Note: the PDK is modified. The flow below ran on ASAP7 with modified .lib files, in which the cells' delays, pin capacitances and power were randomly rescaled. The results are therefore not those of the original ASAP7. The other PDK files (.lef, .gds, wire RC) are unchanged.

$ cat src/rtl/vsim_send_arbiter.sv
// vsim_send_arbiter: message-granular round-robin arbiter that lets NUM_REQ
// producers share one enq/last send endpoint. A granted requester keeps the
// sink until its last beat is accepted. A one-entry registered output stage
// sits between the winner and the sink.
//
// state  | meaning
// -------+-------------------------------------------------------------
// IDLE   | no owner; pick the next requester round-robin from rr_ptr
// LOCKED | owner_q holds the sink until it delivers a beat with last=1
module vsim_send_arbiter #(
    parameter int NUM_REQ = 4,
    parameter int width   = 32,
    parameter int CNT_W   = 16,
    localparam int ID_W   = (NUM_REQ > 1) ? $clog2(NUM_REQ) : 1
) (
    input  logic                     CLK,
    input  logic                     RST,
    input  logic [NUM_REQ-1:0]       in_req,
    input  logic [NUM_REQ-1:0]       in_enq__ENA,
    input  logic [NUM_REQ*width-1:0] in_enq_v,
    input  logic [NUM_REQ-1:0]       in_enq_last,
    output logic [NUM_REQ-1:0]       in_enq__RDY,
    output logic                     out_enq__ENA,
    output logic [width-1:0]         out_enq_v,
    output logic                     out_enq_last,
    input  logic                     out_enq__RDY,
    output logic                     grant_valid,
    output logic [ID_W-1:0]          grant_id,
    output logic [CNT_W-1:0]         msg_count,
    output logic [CNT_W-1:0]         beat_count,
    output logic                     proto_err
);

    typedef enum logic {
        S_IDLE   = 1'b0,
        S_LOCKED = 1'b1
    } state_t;

    state_t           state_q, state_d;
    logic [ID_W-1:0]  rr_ptr_q, rr_ptr_d;
    logic [ID_W-1:0]  owner_q, owner_d;
    logic             full_q, full_d;
    logic [width-1:0] data_q, data_d;
    logic             last_q, last_d;
    logic [CNT_W-1:0] msg_cnt_q, msg_cnt_d;
    logic [CNT_W-1:0] beat_cnt_q, beat_cnt_d;
    logic             err_q, err_d;

    logic             space;
    logic             accept;
    logic             violation;
    logic             found;
    logic [ID_W-1:0]  winner;
    logic [ID_W-1:0]  owner_next;
    logic [width-1:0] beat_v;
    logic             beat_last;
    int               scan_idx;

    // The stage can take a beat when empty or when its current beat leaves this cycle.
    assign space        = !full_q || out_enq__RDY;
    assign out_enq__ENA = full_q && out_enq__RDY;
    assign out_enq_v    = data_q;
    assign out_enq_last = last_q;

    assign grant_valid = (state_q == S_LOCKED);
    assign grant_id    = owner_q;
    assign msg_count   = msg_cnt_q;
    assign beat_count  = beat_cnt_q;
    assign proto_err   = err_q;

    // Only the owner sees ready, and only while the output stage has room.
    always_comb begin
        in_enq__RDY = '0;
        if (state_q == S_LOCKED) begin
            in_enq__RDY[owner_q] = space;
        end
    end

    // Any enable without a matching ready is a violation; such beats never count as accepted.
    assign accept    = |(in_enq__ENA & in_enq__RDY);
    assign violation = |(in_enq__ENA & ~in_enq__RDY);
    assign beat_v    = in_enq_v[int'(owner_q)*width +: width];
    assign beat_last = in_enq_last[owner_q];

    assign owner_next = (owner_q == ID_W'(NUM_REQ - 1)) ? '0 : owner_q + 1'b1;

    // Round-robin search: first pending requester at or above rr_ptr, wrapping.
    always_comb begin
        found    = 1'b0;
        winner   = '0;
        scan_idx = 0;
        for (int k = 0; k < NUM_REQ; k++) begin
            scan_idx = int'(rr_ptr_q) + k;
            if (scan_idx >= NUM_REQ) begin
                scan_idx = scan_idx - NUM_REQ;
            end
            if (!found && in_req[scan_idx]) begin
                found  = 1'b1;
                winner = ID_W'(scan_idx);
            end
        end
    end

    // Next-state for grant FSM, output stage, counters and error flag.
    always_comb begin
        state_d    = state_q;
        rr_ptr_d   = rr_ptr_q;
        owner_d    = owner_q;
        full_d     = full_q;
        data_d     = data_q;
        last_d     = last_q;
        msg_cnt_d  = msg_cnt_q;
        beat_cnt_d = beat_cnt_q;
        err_d      = err_q;

        case (state_q)
            S_IDLE: begin
                if (found) begin
                    state_d = S_LOCKED;
                    owner_d = winner;
                end
            end
            S_LOCKED: begin
                // Release only on an accepted last beat; in_req is ignored here.
                if (accept && beat_last) begin
                    state_d  = S_IDLE;
                    rr_ptr_d = owner_next;
                end
            end
            default: state_d = S_IDLE;
        endcase

        if (accept) begin
            full_d = 1'b1;
            data_d = beat_v;
            last_d = beat_last;
        end else if (out_enq__ENA) begin
            full_d = 1'b0;
        end

        if (out_enq__ENA) begin
            beat_cnt_d = beat_cnt_q + CNT_W'(1);
            if (last_q) begin
                msg_cnt_d = msg_cnt_q + CNT_W'(1);
            end
        end

        if (violation) begin
            err_d = 1'b1;
        end
    end

    // State register; reset also discards any beat held in the output stage.
    always_ff @(posedge CLK) begin
        if (RST) begin
            state_q    <= S_IDLE;
            rr_ptr_q   <= '0;
            owner_q    <= '0;
            full_q     <= 1'b0;
            data_q     <= '0;
            last_q     <= 1'b0;
            msg_cnt_q  <= '0;
            beat_cnt_q <= '0;
            err_q      <= 1'b0;
        end else begin
            state_q    <= state_d;
            rr_ptr_q   <= rr_ptr_d;
            owner_q    <= owner_d;
            full_q     <= full_d;
            data_q     <= data_d;
            last_q     <= last_d;
            msg_cnt_q  <= msg_cnt_d;
            beat_cnt_q <= beat_cnt_d;
            err_q      <= err_d;
        end
    end

endmodule

$ cat config.mk
export PLATFORM = asap7
export DESIGN_NAME = vsim_send_arbiter
export DESIGN_NICKNAME = d
export VERILOG_FILES = /design/src/rtl/vsim_send_arbiter.sv
export SDC_FILE = /design/constraint.sdc
export NUM_CORES = 1
export LEC_CHECK = 0
export BC_NLDM_LIB_FILES = /design/modified/asap7sc7p5t_AO_RVT_FF_nldm_211120.lib /design/modified/asap7sc7p5t_INVBUF_RVT_FF_nldm_220122.lib /design/modified/asap7sc7p5t_OA_RVT_FF_nldm_211120.lib /design/modified/asap7sc7p5t_SIMPLE_RVT_FF_nldm_211120.lib /design/modified/asap7sc7p5t_SEQ_RVT_FF_nldm_220123.lib
export BUFFER_PORTS_ARGS = -buffer_cell BUFx3_ASAP7_75t_R
export CAP_MARGIN = 20
export CORE_MARGIN = 2.5
export CORE_UTILIZATION = 46
export CORNER = BC
export DETAILED_ROUTE_END_ITERATION = 12
export GPL_ROUTABILITY_DRIVEN = 0
export PLACE_DENSITY = 0.79
export SLEW_MARGIN = 20
export SYNTH_ARGS = -nofsm -noshare
export SYNTH_HDL_FRONTEND = slang
export SYNTH_SLANG_ARGS = --single-unit
$ cat constraint.sdc
# times in ps, capacitances in fF
create_clock -name CLK -period 255 [get_ports CLK]
set_clock_uncertainty 10 [all_clocks]
set_input_delay 12.75 -clock CLK [delete_from_list [all_inputs] [get_ports CLK]]
set_output_delay 12.75 -clock CLK [all_outputs]
set_load 2 [all_outputs]
$ cat asap7_excerpts/config.mk
# Excerpt of asap7/config.mk
# A value set with ?= is a default, which the design's own settings replace.
export DONT_USE_CELLS          = *x1p*_ASAP7* *xp*_ASAP7*
export DONT_USE_CELLS          += SDF* ICG*
export MIN_ROUTING_LAYER       ?= M2
export MIN_CLK_ROUTING_LAYER   ?= M4
export MAX_ROUTING_LAYER       ?= M7
$ cat asap7_excerpts/tech.lef
# Excerpt of asap7/lef/asap7_tech_1x_201209.lef
LAYER M1
  TYPE ROUTING ;
  DIRECTION VERTICAL ;
  PITCH 0.036 ;
  WIDTH 0.018 ;
END M1
LAYER M2
  TYPE ROUTING ;
  DIRECTION HORIZONTAL ;
  WIDTH 0.018 ;
  PITCH 0.045 0.036 ;
END M2
LAYER M3
  TYPE ROUTING ;
  DIRECTION VERTICAL ;
  PITCH 0.036 ;
  WIDTH 0.018 ;
END M3
LAYER M4
  TYPE ROUTING ;
  DIRECTION HORIZONTAL ;
  PITCH 0.048 ;
  WIDTH 0.024 ;
END M4
LAYER M5
  TYPE ROUTING ;
  DIRECTION VERTICAL ;
  PITCH 0.048 ;
  WIDTH 0.024 ;
END M5
LAYER M6
  TYPE ROUTING ;
  DIRECTION HORIZONTAL ;
  PITCH 0.064 ;
  WIDTH 0.032 ;
END M6
LAYER M7
  TYPE ROUTING ;
  DIRECTION VERTICAL ;
  PITCH 0.064 ;
  WIDTH 0.032 ;
  TYPE ROUTING ;
  DIRECTION VERTICAL ;
END M7
# Excerpt of asap7/lef/asap7sc7p5t_28_R_1x_220121a.lef
SITE asap7sc7p5t
  CLASS CORE ;
  SIZE 0.054 BY 0.270 ;
END asap7sc7p5t
$ cat asap7_excerpts/setRC.tcl
# Excerpt of asap7/setRC.tcl
# kohm/um and fF/um, for estimates until the routed wires are extracted.
set_layer_rc -layer M2 -resistance 4.62311E-02 -capacitance 1.84542E-01
set_layer_rc -layer M3 -resistance 3.63251E-02 -capacitance 1.53955E-01
set_layer_rc -layer M4 -resistance 2.03083E-02 -capacitance 1.89434E-01
set_layer_rc -layer M5 -resistance 1.93005E-02 -capacitance 1.71593E-01
set_layer_rc -layer M6 -resistance 1.18619E-02 -capacitance 1.76146E-01
set_layer_rc -layer M7 -resistance 1.25311E-02 -capacitance 1.47030E-01
set_wire_rc -signal -resistance 3.23151E-02 -capacitance 1.73323E-01
set_wire_rc -clock -resistance 5.13971E-02 -capacitance 1.44549E-01
$ cat asap7_excerpts/modified/cells.lib
/* modified .lib: these are not the original PDK's values */
/* Excerpt of the modified library that the flow read. Cells: for some kinds of gate, the type with
   the most total area after synthesis (run 1). Some cells of the worst setup path after synthesis
   (run 1) are included. Some of that path's arcs have their delay table, with only the index points
   near the path's slews and loads. Where several tables fit an arc's edges, the slowest sets its
   delay; tables that set no delay on this path are left out. The other tables are samples, cut to
   their first index points. Units and nominal conditions, the same in each file, are given once.
   Everything else is left out. */
/* /design/modified/asap7sc7p5t_AO_RVT_FF_nldm_211120.lib (modified) */
library (asap7sc7p5t_AO_RVT_FF_nldm_211120) {
  delay_model : table_lookup;
  capacitive_load_unit (1,ff);
  leakage_power_unit : "1pW";
  time_unit : "1ps";
  voltage_unit : "1V";
  nom_voltage : 0.77;
  lu_table_template (delay_template_7x7_x1) {
    variable_1 : input_net_transition;
    variable_2 : total_output_net_capacitance;
  }
  cell (AOI21x1_ASAP7_75t_R) {
    area : 0.11664;
    leakage_power () {
      value : 34.7408;
    }
    pin (Y) {
      direction : output;
      function : "(!A1 * !B) + (!A2 * !B)";
      timing () {
        related_pin : "A1";
        timing_sense : negative_unate;
        timing_type : combinational;
        cell_rise (delay_template_7x7_x1) {
          index_1 ("5, 10, 20");
          index_2 ("0.36, 0.72, 1.44");
          values ( \
            "9.13125, 10.7167, 13.7375", \
            "10.5698, 12.3323, 15.4054", \
            "12.5379, 14.5674, 18.1906" \
          );
        }
      }
    }
    pin (A1) {
      direction : input;
      capacitance : 1.05382;
      rise_capacitance : 1.03979;
      fall_capacitance : 1.05382;
    }
    pin (A2) {
      direction : input;
      capacitance : 0.926304;
      rise_capacitance : 0.925514;
      fall_capacitance : 0.926304;
    }
    pin (B) {
      direction : input;
      capacitance : 1.05538;
      rise_capacitance : 1.05538;
      fall_capacitance : 1.05326;
    }
  }
}
/* /design/modified/asap7sc7p5t_INVBUF_RVT_FF_nldm_220122.lib (modified) */
library (asap7sc7p5t_INVBUF_RVT_FF_nldm_211120) {
  lu_table_template (delay_template_7x7_x1) {
    variable_1 : input_net_transition;
    variable_2 : total_output_net_capacitance;
  }
  cell (BUFx2_ASAP7_75t_R) {
    area : 0.0729;
    leakage_power () {
      value : 40.0102;
    }
    pin (Y) {
      direction : output;
      function : "A";
    }
    pin (A) {
      direction : input;
      capacitance : 0.617435;
      rise_capacitance : 0.617435;
      fall_capacitance : 0.617075;
    }
  }
  cell (BUFx3_ASAP7_75t_R) {
    area : 0.08748;
    pin (Y) {
      direction : output;
      function : "A";
      timing () {
        related_pin : "A";
        timing_sense : positive_unate;
        timing_type : combinational;
        cell_rise (delay_template_7x7_x1) {
          index_1 ("5, 10, 20, 40");
          index_2 ("1.44, 2.88, 5.76");
          values ( \
            "12.0631, 13.8015, 16.8152", \
            "13.6529, 15.3687, 18.371", \
            "16.4585, 18.1948, 21.2102", \
            "20.1729, 21.9736, 25.0229" \
          );
        }
      }
    }
    pin (A) {
      direction : input;
      capacitance : 0.742059;
      rise_capacitance : 0.741902;
      fall_capacitance : 0.742059;
    }
  }
  cell (INVx1_ASAP7_75t_R) {
    area : 0.04374;
    leakage_power () {
      value : 17.9389;
    }
    pin (Y) {
      direction : output;
      function : "!A";
      timing () {
        related_pin : "A";
        timing_sense : negative_unate;
        timing_type : combinational;
        cell_rise (delay_template_7x7_x1) {
          index_1 ("5, 10");
          index_2 ("0.72, 1.44");
          values ( \
            "6.69248, 9.2372", \
            "8.59699, 11.4041" \
          );
        }
      }
    }
    pin (A) {
      direction : input;
      capacitance : 0.485438;
      rise_capacitance : 0.485411;
      fall_capacitance : 0.485438;
    }
  }
}
/* /design/modified/asap7sc7p5t_OA_RVT_FF_nldm_211120.lib (modified) */
library (asap7sc7p5t_OA_RVT_FF_nldm_211120) {
  lu_table_template (delay_template_7x7_x1) {
    variable_1 : input_net_transition;
    variable_2 : total_output_net_capacitance;
  }
  power_lut_template (power_template_7x7_x1) {
    variable_1 : input_transition_time;
    variable_2 : total_output_net_capacitance;
  }
  cell (OA211x2_ASAP7_75t_R) {
    area : 0.11664;
    leakage_power () {
      value : 64.8233;
    }
    pin (Y) {
      direction : output;
      function : "(A1 * B * C) + (A2 * B * C)";
      timing () {
        related_pin : "B";
        timing_sense : positive_unate;
        timing_type : combinational;
        when : "(A1 * !A2 * C)";
        cell_rise (delay_template_7x7_x1) {
          index_1 ("20, 40");
          index_2 ("1.44, 2.88");
          values ( \
            "36.3295, 40.8406", \
            "41.5744, 46.1239" \
          );
        }
      }
      internal_power () {
        related_pin : "C";
        when : "(!A1 * A2 * B)";
        rise_power (power_template_7x7_x1) {
          index_1 ("5, 10");
          index_2 ("1.44, 2.88");
          values ( \
            "0.253965, 0.260604", \
            "0.251609, 0.258024" \
          );
        }
      }
    }
    pin (A1) {
      direction : input;
      capacitance : 0.438344;
      rise_capacitance : 0.434678;
      fall_capacitance : 0.438344;
    }
    pin (A2) {
      direction : input;
      capacitance : 0.462039;
      rise_capacitance : 0.461754;
      fall_capacitance : 0.462039;
    }
    pin (B) {
      direction : input;
      capacitance : 0.353984;
      rise_capacitance : 0.353984;
      fall_capacitance : 0.348536;
    }
    pin (C) {
      direction : input;
      capacitance : 0.362281;
      rise_capacitance : 0.362281;
      fall_capacitance : 0.355705;
    }
  }
}
/* /design/modified/asap7sc7p5t_SIMPLE_RVT_FF_nldm_211120.lib (modified) */
library (asap7sc7p5t_SIMPLE_RVT_FF_nldm_250407) {
  lu_table_template (delay_template_7x7) {
    variable_1 : input_net_transition;
    variable_2 : total_output_net_capacitance;
  }
  power_lut_template (power_template_7x7) {
    variable_1 : input_transition_time;
    variable_2 : total_output_net_capacitance;
  }
  cell (AND3x1_ASAP7_75t_R) {
    area : 0.08748;
    cell_leakage_power : 22.5688;
    leakage_power () {
      value : 22.5688;
    }
    pin (Y) {
      direction : output;
      function : "(A * B * C)";
      timing () {
        related_pin : "A";
        timing_sense : positive_unate;
        timing_type : combinational;
        cell_rise (delay_template_7x7) {
          index_1 ("5, 10, 20");
          index_2 ("0.72, 1.44");
          values ( \
            "20.2033, 23.4869", \
            "21.814, 25.0793", \
            "25.0067, 28.2891" \
          );
        }
      }
    }
    pin (A) {
      direction : input;
      capacitance : 0.457325;
      rise_capacitance : 0.456695;
      fall_capacitance : 0.457325;
    }
    pin (B) {
      direction : input;
      capacitance : 0.428713;
      rise_capacitance : 0.428713;
      fall_capacitance : 0.420893;
    }
    pin (C) {
      direction : input;
      capacitance : 0.451792;
      rise_capacitance : 0.451792;
      fall_capacitance : 0.443435;
    }
  }
  cell (NAND2x1_ASAP7_75t_R) {
    area : 0.08748;
    cell_leakage_power : 41.623;
    leakage_power () {
      value : 41.623;
    }
    pin (Y) {
      direction : output;
      function : "(!A) + (!B)";
      timing () {
        related_pin : "A";
        timing_sense : negative_unate;
        timing_type : combinational;
        cell_rise (delay_template_7x7) {
          index_1 ("40, 80");
          index_2 ("0.72, 1.44");
          values ( \
            "26.8828, 31.9033", \
            "36.8822, 43.4675" \
          );
        }
      }
      internal_power () {
        related_pin : "B";
        rise_power (power_template_7x7) {
          index_1 ("5, 10");
          index_2 ("0.72, 1.44");
          values ( \
            "0.3341, 0.365279", \
            "0.304719, 0.33177" \
          );
        }
      }
    }
    pin (A) {
      direction : input;
      capacitance : 0.927923;
      rise_capacitance : 0.927923;
      fall_capacitance : 0.898967;
    }
    pin (B) {
      direction : input;
      capacitance : 0.929273;
      rise_capacitance : 0.927888;
      fall_capacitance : 0.929273;
    }
  }
  cell (NOR2x1_ASAP7_75t_R) {
    area : 0.08748;
    cell_leakage_power : 31.1936;
    leakage_power () {
      value : 31.1936;
    }
    pin (Y) {
      direction : output;
      function : "(!A * !B)";
    }
    pin (A) {
      direction : input;
      capacitance : 0.860658;
      rise_capacitance : 0.831673;
      fall_capacitance : 0.860658;
    }
    pin (B) {
      direction : input;
      capacitance : 0.87231;
      rise_capacitance : 0.87231;
      fall_capacitance : 0.870762;
    }
  }
  cell (NOR3x1_ASAP7_75t_R) {
    area : 0.16038;
    pin (Y) {
      direction : output;
      function : "(!A * !B * !C)";
      timing () {
        related_pin : "C";
        timing_sense : negative_unate;
        timing_type : combinational;
        cell_fall (delay_template_7x7) {
          index_1 ("5, 10, 20");
          index_2 ("1.44, 2.88, 5.76");
          values ( \
            "16.6632, 21.9162, 32.0588", \
            "18.8744, 24.1515, 34.3223", \
            "23.4275, 28.7817, 38.9941" \
          );
        }
      }
    }
    pin (A) {
      direction : input;
      capacitance : 1.13383;
      rise_capacitance : 1.13383;
      fall_capacitance : 1.13011;
    }
    pin (B) {
      direction : input;
      capacitance : 1.10323;
      rise_capacitance : 1.0643;
      fall_capacitance : 1.10323;
    }
    pin (C) {
      direction : input;
      capacitance : 1.07219;
      rise_capacitance : 1.02903;
      fall_capacitance : 1.07219;
    }
  }
  cell (OR3x1_ASAP7_75t_R) {
    area : 0.08748;
    cell_leakage_power : 37.1314;
    leakage_power () {
      value : 37.1314;
    }
    pin (Y) {
      direction : output;
      function : "(A) + (B) + (C)";
      timing () {
        related_pin : "A";
        timing_sense : positive_unate;
        timing_type : combinational;
        cell_rise (delay_template_7x7) {
          index_1 ("5, 10");
          index_2 ("0.72, 1.44");
          values ( \
            "11.3835, 13.7554", \
            "12.9871, 15.362" \
          );
        }
      }
    }
    pin (A) {
      direction : input;
      capacitance : 0.464123;
      rise_capacitance : 0.464123;
      fall_capacitance : 0.463252;
    }
    pin (B) {
      direction : input;
      capacitance : 0.435363;
      rise_capacitance : 0.427037;
      fall_capacitance : 0.435363;
    }
    pin (C) {
      direction : input;
      capacitance : 0.45885;
      rise_capacitance : 0.449546;
      fall_capacitance : 0.45885;
    }
  }
  cell (XNOR2x2_ASAP7_75t_R) {
    area : 0.16038;
    cell_leakage_power : 89.5317;
    leakage_power () {
      value : 89.5317;
    }
    pin (Y) {
      direction : output;
      function : "(A * B) + (!A * !B)";
      timing () {
        related_pin : "A";
        timing_sense : non_unate;
        timing_type : combinational;
        cell_rise (delay_template_7x7) {
          index_1 ("5, 10, 20");
          index_2 ("1.44, 2.88");
          values ( \
            "25.7118, 28.5233", \
            "27.1445, 29.9627", \
            "29.652, 32.4667" \
          );
        }
      }
    }
    pin (A) {
      direction : input;
      capacitance : 1.13635;
      rise_capacitance : 1.12962;
      fall_capacitance : 1.13635;
    }
    pin (B) {
      direction : input;
      capacitance : 1.06506;
      rise_capacitance : 1.06506;
      fall_capacitance : 0.964128;
    }
  }
}
/* /design/modified/asap7sc7p5t_SEQ_RVT_FF_nldm_220123.lib (modified) */
library (asap7sc7p5t_SEQ_RVT_FF_nldm_220123) {
  lu_table_template (delay_template_7x7) {
    variable_1 : input_net_transition;
    variable_2 : total_output_net_capacitance;
  }
  power_lut_template (passive_power_template_7x1) {
    variable_1 : input_transition_time;
  }
  cell (DFFHQNx1_ASAP7_75t_R) {
    area : 0.2916;
    leakage_power () {
      value : 63.2932;
    }
    pin (QN) {
      direction : output;
      function : "IQN";
      timing () {
        related_pin : "CLK";
        timing_sense : non_unate;
        timing_type : rising_edge;
        cell_fall (delay_template_7x7) {
          index_1 ("5, 10");
          index_2 ("1.44, 2.88, 5.76, 11.52");
          values ( \
            "55.8308, 64.8422, 78.6638, 101.717", \
            "58.2147, 67.2282, 81.0482, 104.078" \
          );
        }
      }
    }
    pin (CLK) {
      direction : input;
      capacitance : 0.412388;
      rise_capacitance : 0.408785;
      fall_capacitance : 0.412388;
      internal_power () {
        when : "(!D * !QN)";
        fall_power (passive_power_template_7x1) {
          index_1 ("5, 10");
          values ( \
            "0.890524, 0.883336" \
          );
        }
      }
    }
    pin (D) {
      direction : input;
      capacitance : 0.490866;
      rise_capacitance : 0.490866;
      fall_capacitance : 0.489212;
    }
    ff (IQN,IQNN) {
      clocked_on : "CLK";
      next_state : "!D";
    }
  }
}
(results with the modified .lib)
# ---- Use of the excerpt's cells after synthesis (run 1)
# cell_type n area_um2
set synth_cells_by_type {}
lappend synth_cells_by_type {DFFHQNx1 72 20.995}
lappend synth_cells_by_type {NAND2x1 112 9.798}
lappend synth_cells_by_type {OA211x2 73 8.515}
lappend synth_cells_by_type {INVx1 146 6.386}
lappend synth_cells_by_type {OR3x1 46 4.024}
lappend synth_cells_by_type {AOI21x1 34 3.966}
lappend synth_cells_by_type {BUFx2 34 2.479}
lappend synth_cells_by_type {XNOR2x2 14 2.245}
lappend synth_cells_by_type {AND3x1 22 1.925}
lappend synth_cells_by_type {NOR2x1 6 0.525}
lappend synth_cells_by_type {BUFx3 3 0.262}
lappend synth_cells_by_type {NOR3x1 1 0.160}
lappend synth_cells_by_type {{other types (17)} 72 7.625}
lappend synth_cells_by_type {total 635 68.905}

# ---- Worst setup path after synthesis (run 1), arc by arc
# Ideal clock, no wire load.
dict set report synth_path_start {
  path_type {register -> register}
  launch_clk_at_ps 0.0
}
# cell_type arc edges input_transition_ps fanout load_fF arc_delay_ps
set synth_arcs {}
lappend synth_arcs {DFFHQNx1 {CLK -> QN} {rise -> fall} 0.0 8 5.20 73.6}
lappend synth_arcs {NAND2x1 {A -> Y} {fall -> rise} 55.5 1 0.35 27.9}
lappend synth_arcs {OA211x2 {B -> Y} {rise -> rise} 27.7 2 1.48 38.5}
lappend synth_arcs {NOR3x1 {C -> Y} {rise -> fall} 18.0 4 3.32 29.4}
lappend synth_arcs {NAND2x2 {A -> Y} {fall -> rise} 38.4 4 2.29 29.1}
lappend synth_arcs {OA211x2 {A1 -> Y} {rise -> rise} 31.4 1 0.74 38.7}
lappend synth_arcs {BUFx3 {A -> Y} {rise -> rise} 13.4 1 0.49 13.5}
dict set report synth_path_end {
  arrival_ps 250.7
  required_time_ps 221.8
  slack_ps -28.9
}

(results with the modified .lib)
==> results of run 1 <==
## power by group
part | internal (mW) | switching [mW]
Sequential | 0.560 | 0.00753
Combinational | 0.305 | 0.170
Clock | 0.158 | 0.144
Total | 1.02 | 0.321
## metrics by stage
step / instances / area (um^2)
5_1_grt: 1017 / 98.90
3_5_place_dp: 936 / 91.05
3_3_place_gp: 936 / 91.05
4_1_cts: 1008 / 97.60
6_report: 1017 / 98.90
2_1_floorplan: 635 / 69.28
## layer usage
metal | routed length [um] | up-vias
M1 | - | 2621
M2 | 654 | 3227
M3 | 889 | 499
M4 | 458 | 101
M5 | 177 | 0
M6 | 0 | 0
M7 | 0 | -
## layout make-up
cell class / count / area (um^2)
fillers: 726 / 45.45
clock buffers: 11 / 1.152
inverters: 148 / 6.619
well taps: 88 / 2.566
repair buffers: 321 / 28.65
multi-input cells: 372 / 38.40
clock inverters: 5 / 0.4666
flip-flops and latches: 72 / 21.04
## tightest hold or removal path: cells and delay by family
family	cells	cell delay [ps]
compound gates	2	36
simple gates	2	22
buf+inv	1	10
## logic make-up after synthesis
kind of cell | Yosys count | share of synthesized area [%]
xor+xnor | 15 | 3.491
flops | 72 | 30.47
compound gates | 133 | 22.30
buf+inv | 191 | 14.60
simple gates | 224 | 29.14
## timing repair
action                                  CTS  global route
resized for setup                        20            16
pin swaps                                15            30
gates cloned                              3             2
hold buffers                             38             2
endpoints found under the setup margin   38            41
setup buffers                            15             5
hold endpoints to repair                 24             2
## synth_stat cells
cell type    n  area, um^2
BUFx3        3      0.2624
AOI211x1     1      0.1750
OAI21x1      8      0.9331
INVx4        1     0.08748
NAND2x1    112       9.798
XNOR2x2     14       2.245
NAND2x2      1      0.1458
INVx2        1     0.05832
AOI21x1     34       3.966
AO21x1      10      0.8748
OR5x1        6      0.6998
OR2x2        4      0.3499
OR3x1       46       4.024
OA21x2       2      0.2041
AND3x1      22       1.925
BUFx4f       3      0.3499
AND2x2      14       1.225
DFFHQNx1    72       21.00
AOI22x1      1      0.1458
OA211x2     73       8.515
OR4x1       12       1.225
NOR3x1       1      0.1604
NOR2x1       6      0.5249
BUFx6f       3      0.4374
AO32x1       1      0.1166
XOR2x2       1      0.1604
BUFx2       34       2.479
INVx1      146       6.386
AO221x1      3      0.4374
## how the worst max path moves through the flow
stage | cells after the start | slack, ps | start | to
final | 7 | -26 | grant_id[0]$_SDFFE_PP0P_ | out_enq_v[31]$_SDFFE_PP0P_
after global routing | 6 | -31 | grant_id[0]$_SDFFE_PP0P_ | out_enq_v[31]$_SDFFE_PP0P_
after CTS | 7 | -24 | grant_id[0]$_SDFFE_PP0P_ | out_enq_v[31]$_SDFFE_PP0P_
after detailed placement | 5 | -21 | grant_id[0]$_SDFFE_PP0P_ | out_enq_v[27]$_SDFFE_PP0P_
after global placement | 5 | -18 | grant_id[0]$_SDFFE_PP0P_ | out_enq_v[30]$_SDFFE_PP0P_
after floorplan | 6 | -15 | grant_id[0]$_SDFFE_PP0P_ | out_enq_v[24]$_SDFFE_PP0P_
## flip-flops by register name, summed over array words and instances, names as in the netlist
register      flops
grant_valid       1
proto_err         1
grant_id          2
out_enq_last      1
out_enq_v        32
msg_count        16
rr_ptr_q          2
full_q            1
beat_count       16
==> impl_metrics.env, run 1 <==
export IMPL_violations="setup timing"
export IMPL_r2r_cells=7
export IMPL_crit_chain="BUFx3 -> BUFx6f -> BUFx6f -> NAND2x1 -> OA211x2 -> OR3x1 -> AOI21x1"
export IMPL_cp_start_kind="flip-flop"
export IMPL_gr_usage_m4_pct=8.590
export IMPL_start_util_pct=47.74
export IMPL_diodes=0
export IMPL_syn_nets=778
export IMPL_p_per_area_nw_per_um2=13580
export IMPL_grt_usage_pct=8.602
export IMPL_crit_type="reg -> reg"
export IMPL_dr_first_iter_drc_count=161
export IMPL_fin_crit_ps=280.9
export IMPL_cp_max_fo=36
export IMPL_syn_inst=635
export IMPL_setup_viol=38
export IMPL_ant_nets=0
export IMPL_crit_top_cell="BUFx6f"
export IMPL_ir_drop_uv=3681
export IMPL_route_detailed_drc=0
export IMPL_worstSetupEndpointType="flip-flop"
export IMPL_grt_busiest_layer="M2"
export IMPL_cts_buffers_inserted=9
export IMPL_via_per_inst=6.340
export IMPL_drtPass1Iterations=4
export IMPL_finalCritPeriodShare_pct=110.2
export IMPL_dp_worst_setup_slack_ps=-20.93
export IMPL_total_power_mw=1.343
export IMPL_cp_slowest_stage_delay_ps=83
export IMPL_required_ps=275
export IMPL_worstReg2RegEnd="out_enq_v[31]$_SDFFE_PP0P_"
export IMPL_use_m3_pct=14.52
export IMPL_whs_path_depth=5
export IMPL_cts_tree="built"
export IMPL_die_x_um=17.24
export IMPL_netlist_area_um2=68.91
export IMPL_grt_max_degree=53
export IMPL_root_buffer="BUFx4"
export IMPL_worst_pin_slew_ps=100.6
export IMPL_m2_usage_pct=15.00
export IMPL_min_to="out_enq_v[30]$_SDFFE_PP0P_"
export IMPL_final_common_cell="BUFx3"
export IMPL_dieArea_um2=297.2
export IMPL_synth_area_per_cell_um2=0.1085
export IMPL_synth_seq_cells=72
export IMPL_htree_levels=3
export IMPL_critPathArrivalTime_ps=301
export IMPL_min_from="in_enq_v[94]"
export IMPL_slew_violations=0
export IMPL_r2r_start="grant_id[0]$_SDFFE_PP0P_"
export IMPL_die_h_um=17.24
export IMPL_ios=217
export IMPL_grt_pass1_vias=6243
export IMPL_drt_total_wl_mm=2.180
export IMPL_hold_viol=0
export IMPL_avgRoutedWirePerCell_um=2.144
export IMPL_drive_gt1_share_pct=49.30
export IMPL_status="complete, but fails checks"
export IMPL_cpMaxStageDelayCell="DFFHQNx3"
export IMPL_worst_slack_ps=-25.89
export IMPL_grt_pass1_wl_mm=3.273
export IMPL_p_leak_nw=34.29
export IMPL_max_cap_violations=0
export IMPL_fin_setup_tns_ps=-716.8
export IMPL_clkTransAtPathRegs_ps=18
export IMPL_area_growth_pct=43.53
export IMPL_synth_seq_area_share_pct=30.47
export IMPL_port_buffers=216
export IMPL_dp_hpwl_mm=1.722
export IMPL_holdWs_ps=1.259
export IMPL_rsz0062_at_grt="true"
export IMPL_synth_cell_types=29
export IMPL_clkLatencyLatePin_ps=50
export IMPL_max_slew_margin_pct=68.57
export IMPL_rows=44
export IMPL_cts_buffer_depth=2
export IMPL_critPathBufInv=3
export IMPL_critical_path_top_delay_family="flip-flops"
export IMPL_layout_common_cells="BUFx3 (260), INVx1 (146), NAND2x1 (108)"
export IMPL_final_core_util_pct=68.52
export IMPL_rrSetupSlack_ps=-26
export IMPL_holdCritPathClass="in -> reg"
export IMPL_cts_sinks=72
export IMPL_fin_nets=1067
export IMPL_grt_overflow_total=0
export IMPL_ys_warn_count=1
export IMPL_fmax_mhz=3560
export IMPL_core_um2=144.3
export IMPL_vias=6448
(Power assumes the default switching activity.)
==> run 2: changes to the inputs <==
--- a/config.mk
+++ b/config.mk
@@ -15,2 +15,3 @@
 export GPL_ROUTABILITY_DRIVEN = 0
+export MAX_ROUTING_LAYER = M5
 export PLACE_DENSITY = 0.79
--- a/constraint.sdc
+++ b/constraint.sdc
@@ -5,2 +5,2 @@
 set_output_delay 12.75 -clock CLK [all_outputs]
-set_load 2 [all_outputs]
+set_load 10 [all_outputs]
(results with the modified .lib)
==> run 2 against run 1 <==
The run still ends with setup timing unresolved; largest cell class unchanged; highest routed layer unchanged; power grew 4.8%; clock power fell by 3%; die area did not move; non-clock buffer count is 7 lower; flip-flop and latch count stayed put; setup slack worse by 0.099 ps; fmax barely moved; combinational power is 16% higher; wire length down 0.41%.
==> impl_metrics.env, run 2 (same netlist as run 1, synthesis figures left out) <==
export IMPL_clkTransAtPathRegs_ps=17
export IMPL_ant_nets=0
export IMPL_required_ps=275
export IMPL_largest_reg_flops=32
export IMPL_nFillCells=745
export IMPL_p_leak_nw=35.31
export IMPL_grt_pass1_wl_mm=3.206
export IMPL_worstSetupEndpointType="flip-flop"
export IMPL_regArea_um2=21.04
export IMPL_cts_buffers_inserted=9
export IMPL_max_cap_violations=0
export IMPL_p_clk_share_pct=20.7
export IMPL_avgRoutedWirePerCell_um=2.147
export IMPL_rsz0062_at_grt="true"
export IMPL_worst_pin_slew_ps=66.57
export IMPL_fin_cells=1011
export IMPL_fmax_mhz=3559
export IMPL_root_buffer="BUFx4"
export IMPL_seqPwrFrac_pct=40.3
export IMPL_dr_first_iter_drc_count=172
export IMPL_final_common_cell="BUFx3"
export IMPL_status="complete, but fails checks"
export IMPL_area_growth_pct=44.90
export IMPL_ios=217
export IMPL_final_core_util_pct=69.17
export IMPL_grt_usage_pct=11.02
export IMPL_gr_usage_m4_pct=8.238
export IMPL_slew_violations=0
export IMPL_port_buffers=216
export IMPL_crit_end="out_enq_v[14]$_SDFFE_PP0P_"
export IMPL_max_slew_margin_pct=79.20
export IMPL_cts_buffer_depth=2
export IMPL_total_power_mw=1.408
export IMPL_core_um2=144.3
export IMPL_drtPass1Iterations=4
export IMPL_drive_gt1_share_pct=50.05
export IMPL_holdCritPathClass="in -> reg"
export IMPL_cts_sinks=72
export IMPL_worstReg2RegEnd="out_enq_v[14]$_SDFFE_PP0P_"
export IMPL_combPwrFrac_pct=39.0
export IMPL_multi_input_area_um2=38.96
export IMPL_r2r_start="grant_id[0]$_SDFFE_PP0P_"
export IMPL_rrSetupSlack_ps=-26
export IMPL_diodes=0
export IMPL_crit_type="reg -> reg"
export IMPL_p_per_area_nw_per_um2=14100
export IMPL_via_per_inst=6.315
export IMPL_die_x_um=17.24
export IMPL_route_detailed_drc=0
export IMPL_finalCritPeriodShare_pct=110.2
export IMPL_critPathArrivalTime_ps=301
export IMPL_p_sw_share_pct=27.47
export IMPL_worst_slack_ps=-25.99
export IMPL_violations="setup timing"
export IMPL_m2_usage_pct=14.96
export IMPL_holdWs_ps=1.802
export IMPL_grt_pass1_vias=6206
export IMPL_htree_levels=3
export IMPL_fin_nets=1061
export IMPL_layout_common_cells="BUFx3 (255), INVx1 (145), NAND2x1 (99)"
export IMPL_start_util_pct=47.74
export IMPL_fin_crit_ps=281.0
export IMPL_placed_cell_area_um2=90.64
export IMPL_r2r_cells=7
export IMPL_post_place_cells=930
export IMPL_switchingPower_uw=386.8
export IMPL_die_h_um=17.24
export IMPL_dp_hpwl_mm=1.690
export IMPL_grt_busiest_layer="M3"
export IMPL_cts_tree="built"
export IMPL_use_m3_pct=15.21
export IMPL_setup_viol=37
export IMPL_rows=44
export IMPL_grt_overflow_total=0
export IMPL_cp_max_fo=7
export IMPL_dp_worst_setup_slack_ps=-22.69
export IMPL_fin_setup_tns_ps=-770.1
export IMPL_drt_total_wl_mm=2.171
export IMPL_cp_start_kind="flip-flop"
export IMPL_ir_drop_uv=3745
export IMPL_vias=6384
export IMPL_cp_startpoint="grant_id[0]$_SDFFE_PP0P_"
export IMPL_grt_max_degree=89
export IMPL_dieArea_um2=297.2
export IMPL_power_internal_mw=1.021
export IMPL_final_area_um2=99.84
export IMPL_clkLatencyLatePin_ps=49
export IMPL_hold_viol=0
[run 2: changes by cell type in the layout (fill, tap and decap cells not counted), sizes merged]
cell	delta
BUF	-8
CKINVDC	+1
OR3	+1
[run 2: how the worst min path moves through the flow]
stage             startpoint                    endpoint  cells past startpoint  slack, ps
2_1_floorplan            RST   out_enq_last$_SDFFE_PP0P_                      2         18
3_5_place_dp             RST   out_enq_last$_SDFFE_PP0P_                      2         26
5_1_grt        in_enq_v[112]  out_enq_v[16]$_SDFFE_PP0P_                      5        0.4
6_report       in_enq_v[106]  out_enq_v[10]$_SDFFE_PP0P_                      5          2
4_1_cts            in_req[1]    grant_id[1]$_SDFFE_PP0P_                      4       0.04
3_3_place_gp             RST   out_enq_last$_SDFFE_PP0P_                      2         26
[run 2: power by group through the flow]
stage               Clock (mW)  Sequential (mW)  Combinational (mW)
finish                   0.292            0.568               0.549
global route             0.308            0.568               0.567
CTS                      0.296            0.568               0.515
detailed placement           0            0.587               0.472
global placement             0            0.586               0.469
floorplan                    0            0.587               0.323
[run 2: metal layers]
metal	part of all wire [%]	wire length [um]	up-vias
M6	0	0	0
M5	6.1	132	0
M3	43	933	427
M2	31	672	3250
M1	-	-	2612
M4	20	433	95
M7	0	0	-
[run 2: area by class of cell]
class                      instances  area share [%]
sequential                        72           21.07
multi-input combinational        373           39.02
inverter                         148           6.586
clock buffer                      10           1.037
timing repair buffer             314           28.96
tap                               88           2.570
clock inverter                     6          0.7593
[run 2: timing repair]
item,4_1_cts,5_1_grt
hold buffers,35,1
hold endpoints to repair,30,1
setup buffers,14,9
gates cloned,4,4
setup endpoints to repair,39,42
pin swaps,6,21
gates resized for setup,18,33
[run 2: critical path: stages, from the launching register on]
cell and delay, ps:
DFFHQNx3 79, BUFx3 20, INVx4 6, OA211x2 42
OR3x2 42, BUFx6f 21, OR3x1 25, AOI21x1 13
==> run 3: changes to the inputs <==
CORE_UTILIZATION = 47   (was 46)
CTS_BUF_LIST = BUFx4_ASAP7_75t_R BUFx8_ASAP7_75t_R   (was default)
GPL_ROUTABILITY_DRIVEN = default   (was 0)
PLACE_DENSITY = 0.81   (was 0.79)
(results with the modified .lib)
==> run 3 against run 2 <==
The flow still finishes with violations (setup timing); flip-flop and latch count is the same; via count is 1.5% higher; global-route usage increased by 0.34 points; final area fell by 0.76%; worst hold slack lost 1.2 ps; clock-buffer cell count is 1 lower; highest routed layer unchanged.
==> impl_metrics.env, run 3 (same netlist as run 1, synthesis figures left out) <==
export IMPL_worstSetupEndpointType="flip-flop"
export IMPL_grt_pass1_wl_mm=3.270
export IMPL_area_growth_pct=43.80
export IMPL_nFillCells=705
export IMPL_fin_nets=1068
export IMPL_rows=44
export IMPL_power_internal_mw=1.000
export IMPL_grt_max_degree=93
export IMPL_hold_viol=0
export IMPL_finalCritPeriodShare_pct=112.3
export IMPL_switchingPower_uw=380.8
export IMPL_drive_gt1_share_pct=49.35
export IMPL_clkLatencyLatePin_ps=49
export IMPL_grt_usage_pct=11.36
export IMPL_dr_first_iter_drc_count=199
export IMPL_grt_pass1_vias=6299
export IMPL_root_buffer="BUFx4"
export IMPL_cp_start_kind="flip-flop"
export IMPL_fmax_mhz=3493
export IMPL_worst_pin_slew_ps=82.73
export IMPL_fin_crit_ps=286.3
export IMPL_drtPass1Iterations=4
export IMPL_holdWs_ps=0.5870
export IMPL_htree_levels=3
export IMPL_cp_startpoint="grant_id[0]$_SDFFE_PP0P_"
export IMPL_max_cap_violations=0
export IMPL_cts_buffer_depth=2
export IMPL_setup_viol=40
export IMPL_ant_nets=0
export IMPL_start_util_pct=48.17
export IMPL_required_ps=275
export IMPL_route_detailed_drc=0
export IMPL_die_h_um=17.11
export IMPL_drt_total_wl_mm=2.170
export IMPL_holdCritPathClass="in -> reg"
export IMPL_dp_worst_setup_slack_ps=-23.67
export IMPL_ios=217
export IMPL_p_clk_share_pct=20.4
export IMPL_slew_violations=0
export IMPL_dp_hpwl_mm=1.700
export IMPL_critPathArrivalTime_ps=306
export IMPL_p_leak_nw=34.62
export IMPL_via_per_inst=6.363
export IMPL_r2r_start="grant_id[0]$_SDFFE_PP0P_"
export IMPL_gr_usage_m4_pct=8.682
export IMPL_grt_busiest_layer="M3"
export IMPL_p_sw_share_pct=27.58
export IMPL_clkTransAtPathRegs_ps=17
export IMPL_largest_reg_flops=32
export IMPL_avgRoutedWirePerCell_um=2.132
export IMPL_layout_common_cells="BUFx3 (255), INVx1 (145), NAND2x1 (108)"
export IMPL_vias=6478
export IMPL_core_um2=143.1
export IMPL_violations="setup timing"
export IMPL_grt_overflow_total=0
export IMPL_worst_slack_ps=-31.27
export IMPL_placed_cell_area_um2=90.96
export IMPL_status="complete, but fails checks"
export IMPL_use_m3_pct=15.72
export IMPL_rsz0062_at_grt="true"
export IMPL_rrSetupSlack_ps=-31
export IMPL_max_slew_margin_pct=74.15
export IMPL_dieArea_um2=292.7
export IMPL_cp_max_fo=92
export IMPL_ir_drop_uv=4655
export IMPL_die_x_um=17.11
export IMPL_m2_usage_pct=15.13
export IMPL_combPwrFrac_pct=38.5
export IMPL_cts_buffers_inserted=9
export IMPL_r2r_cells=6
export IMPL_cts_tree="built"
export IMPL_seqPwrFrac_pct=41.1
export IMPL_diodes=0
export IMPL_final_area_um2=99.09
export IMPL_worstReg2RegEnd="out_enq_v[13]$_SDFFE_PP0P_"
export IMPL_cts_sinks=72
export IMPL_crit_type="reg -> reg"
export IMPL_crit_end="out_enq_v[13]$_SDFFE_PP0P_"
export IMPL_port_buffers=216
export IMPL_p_per_area_nw_per_um2=13940
export IMPL_final_common_cell="BUFx3"
export IMPL_gp_congestion=0.6035
==> run 3: cell type report <==
type / count / area [um^2] / area share, %
clock buffer: 9 / 0.9185 / 0.9270
clock inverter: 7 / 0.6269 / 0.6327
inverter: 148 / 6.605 / 6.666
multi-input combinational: 372 / 38.27 / 38.63
sequential: 72 / 21.04 / 21.23
tap: 88 / 2.566 / 2.590
timing repair buffer: 322 / 29.06 / 29.33
==> run 3: layer usage <==
| metal | up-vias | wire length (um) |
|---|---|---|
| M6 | 0 | 0 |
| M7 | - | 0 |
| M2 | 3279 | 659 |
| M3 | 476 | 933 |
| M5 | 0 | 127 |
| M1 | 2624 | - |
| M4 | 99 | 450 |
==> run 3: power by group through the flow <==
| stage | Combinational [mW] | Clock [mW] | Sequential (mW) |
|---|---|---|---|
| after global placement | 0.469 | 0 | 0.587 |
| after global routing | 0.550 | 0.296 | 0.568 |
| after floorplan | 0.323 | 0 | 0.587 |
| final | 0.532 | 0.281 | 0.568 |
| after detailed placement | 0.473 | 0 | 0.587 |
| after CTS | 0.518 | 0.283 | 0.568 |
==> run 3: worst max-delay path, stage by stage (launching register included) <==
cell,delay (ps)
DFFHQNx3,82
BUFx3,26
BUFx24,26
NAND2x1,15
OA211x2,46
OR3x1,26
AOI21x1,13
==> run 3: what timing repair did <==
action	4_1_cts	5_1_grt
endpoints found under the hold margin	34	1
gates resized for setup	19	7
setup endpoints to repair	39	42
hold buffers	42	1
pin swaps	4	7
gates cloned	4	2
setup buffers	9	11
==> run 3: worst min path at each step <==
stage,cells after the start,from,endpoint
after floorplan,2,RST,out_enq_last$_SDFFE_PP0P_
after global routing,5,in_enq_v[59],out_enq_v[27]$_SDFFE_PP0P_
final,4,RST,out_enq_v[28]$_SDFFE_PP0P_
after CTS,5,in_enq_v[56],out_enq_v[24]$_SDFFE_PP0P_
after global placement,2,RST,out_enq_last$_SDFFE_PP0P_
after detailed placement,2,RST,out_enq_last$_SDFFE_PP0P_
==> run 3: metrics by stage <==
stage | setup TNS (ps) | utilization, % | total power [mW] | cells
floorplan | -898.5 | - | 0.9097 | 635
global placement | -522.8 | 63.59 | 1.056 | 933
global route | -1088 | 69.26 | 1.414 | 1018
finish | -946.1 | 69.26 | 1.381 | 1018
CTS | -825.8 | 68.15 | 1.369 | 1004
detailed placement | -651.6 | 63.59 | 1.060 | 933
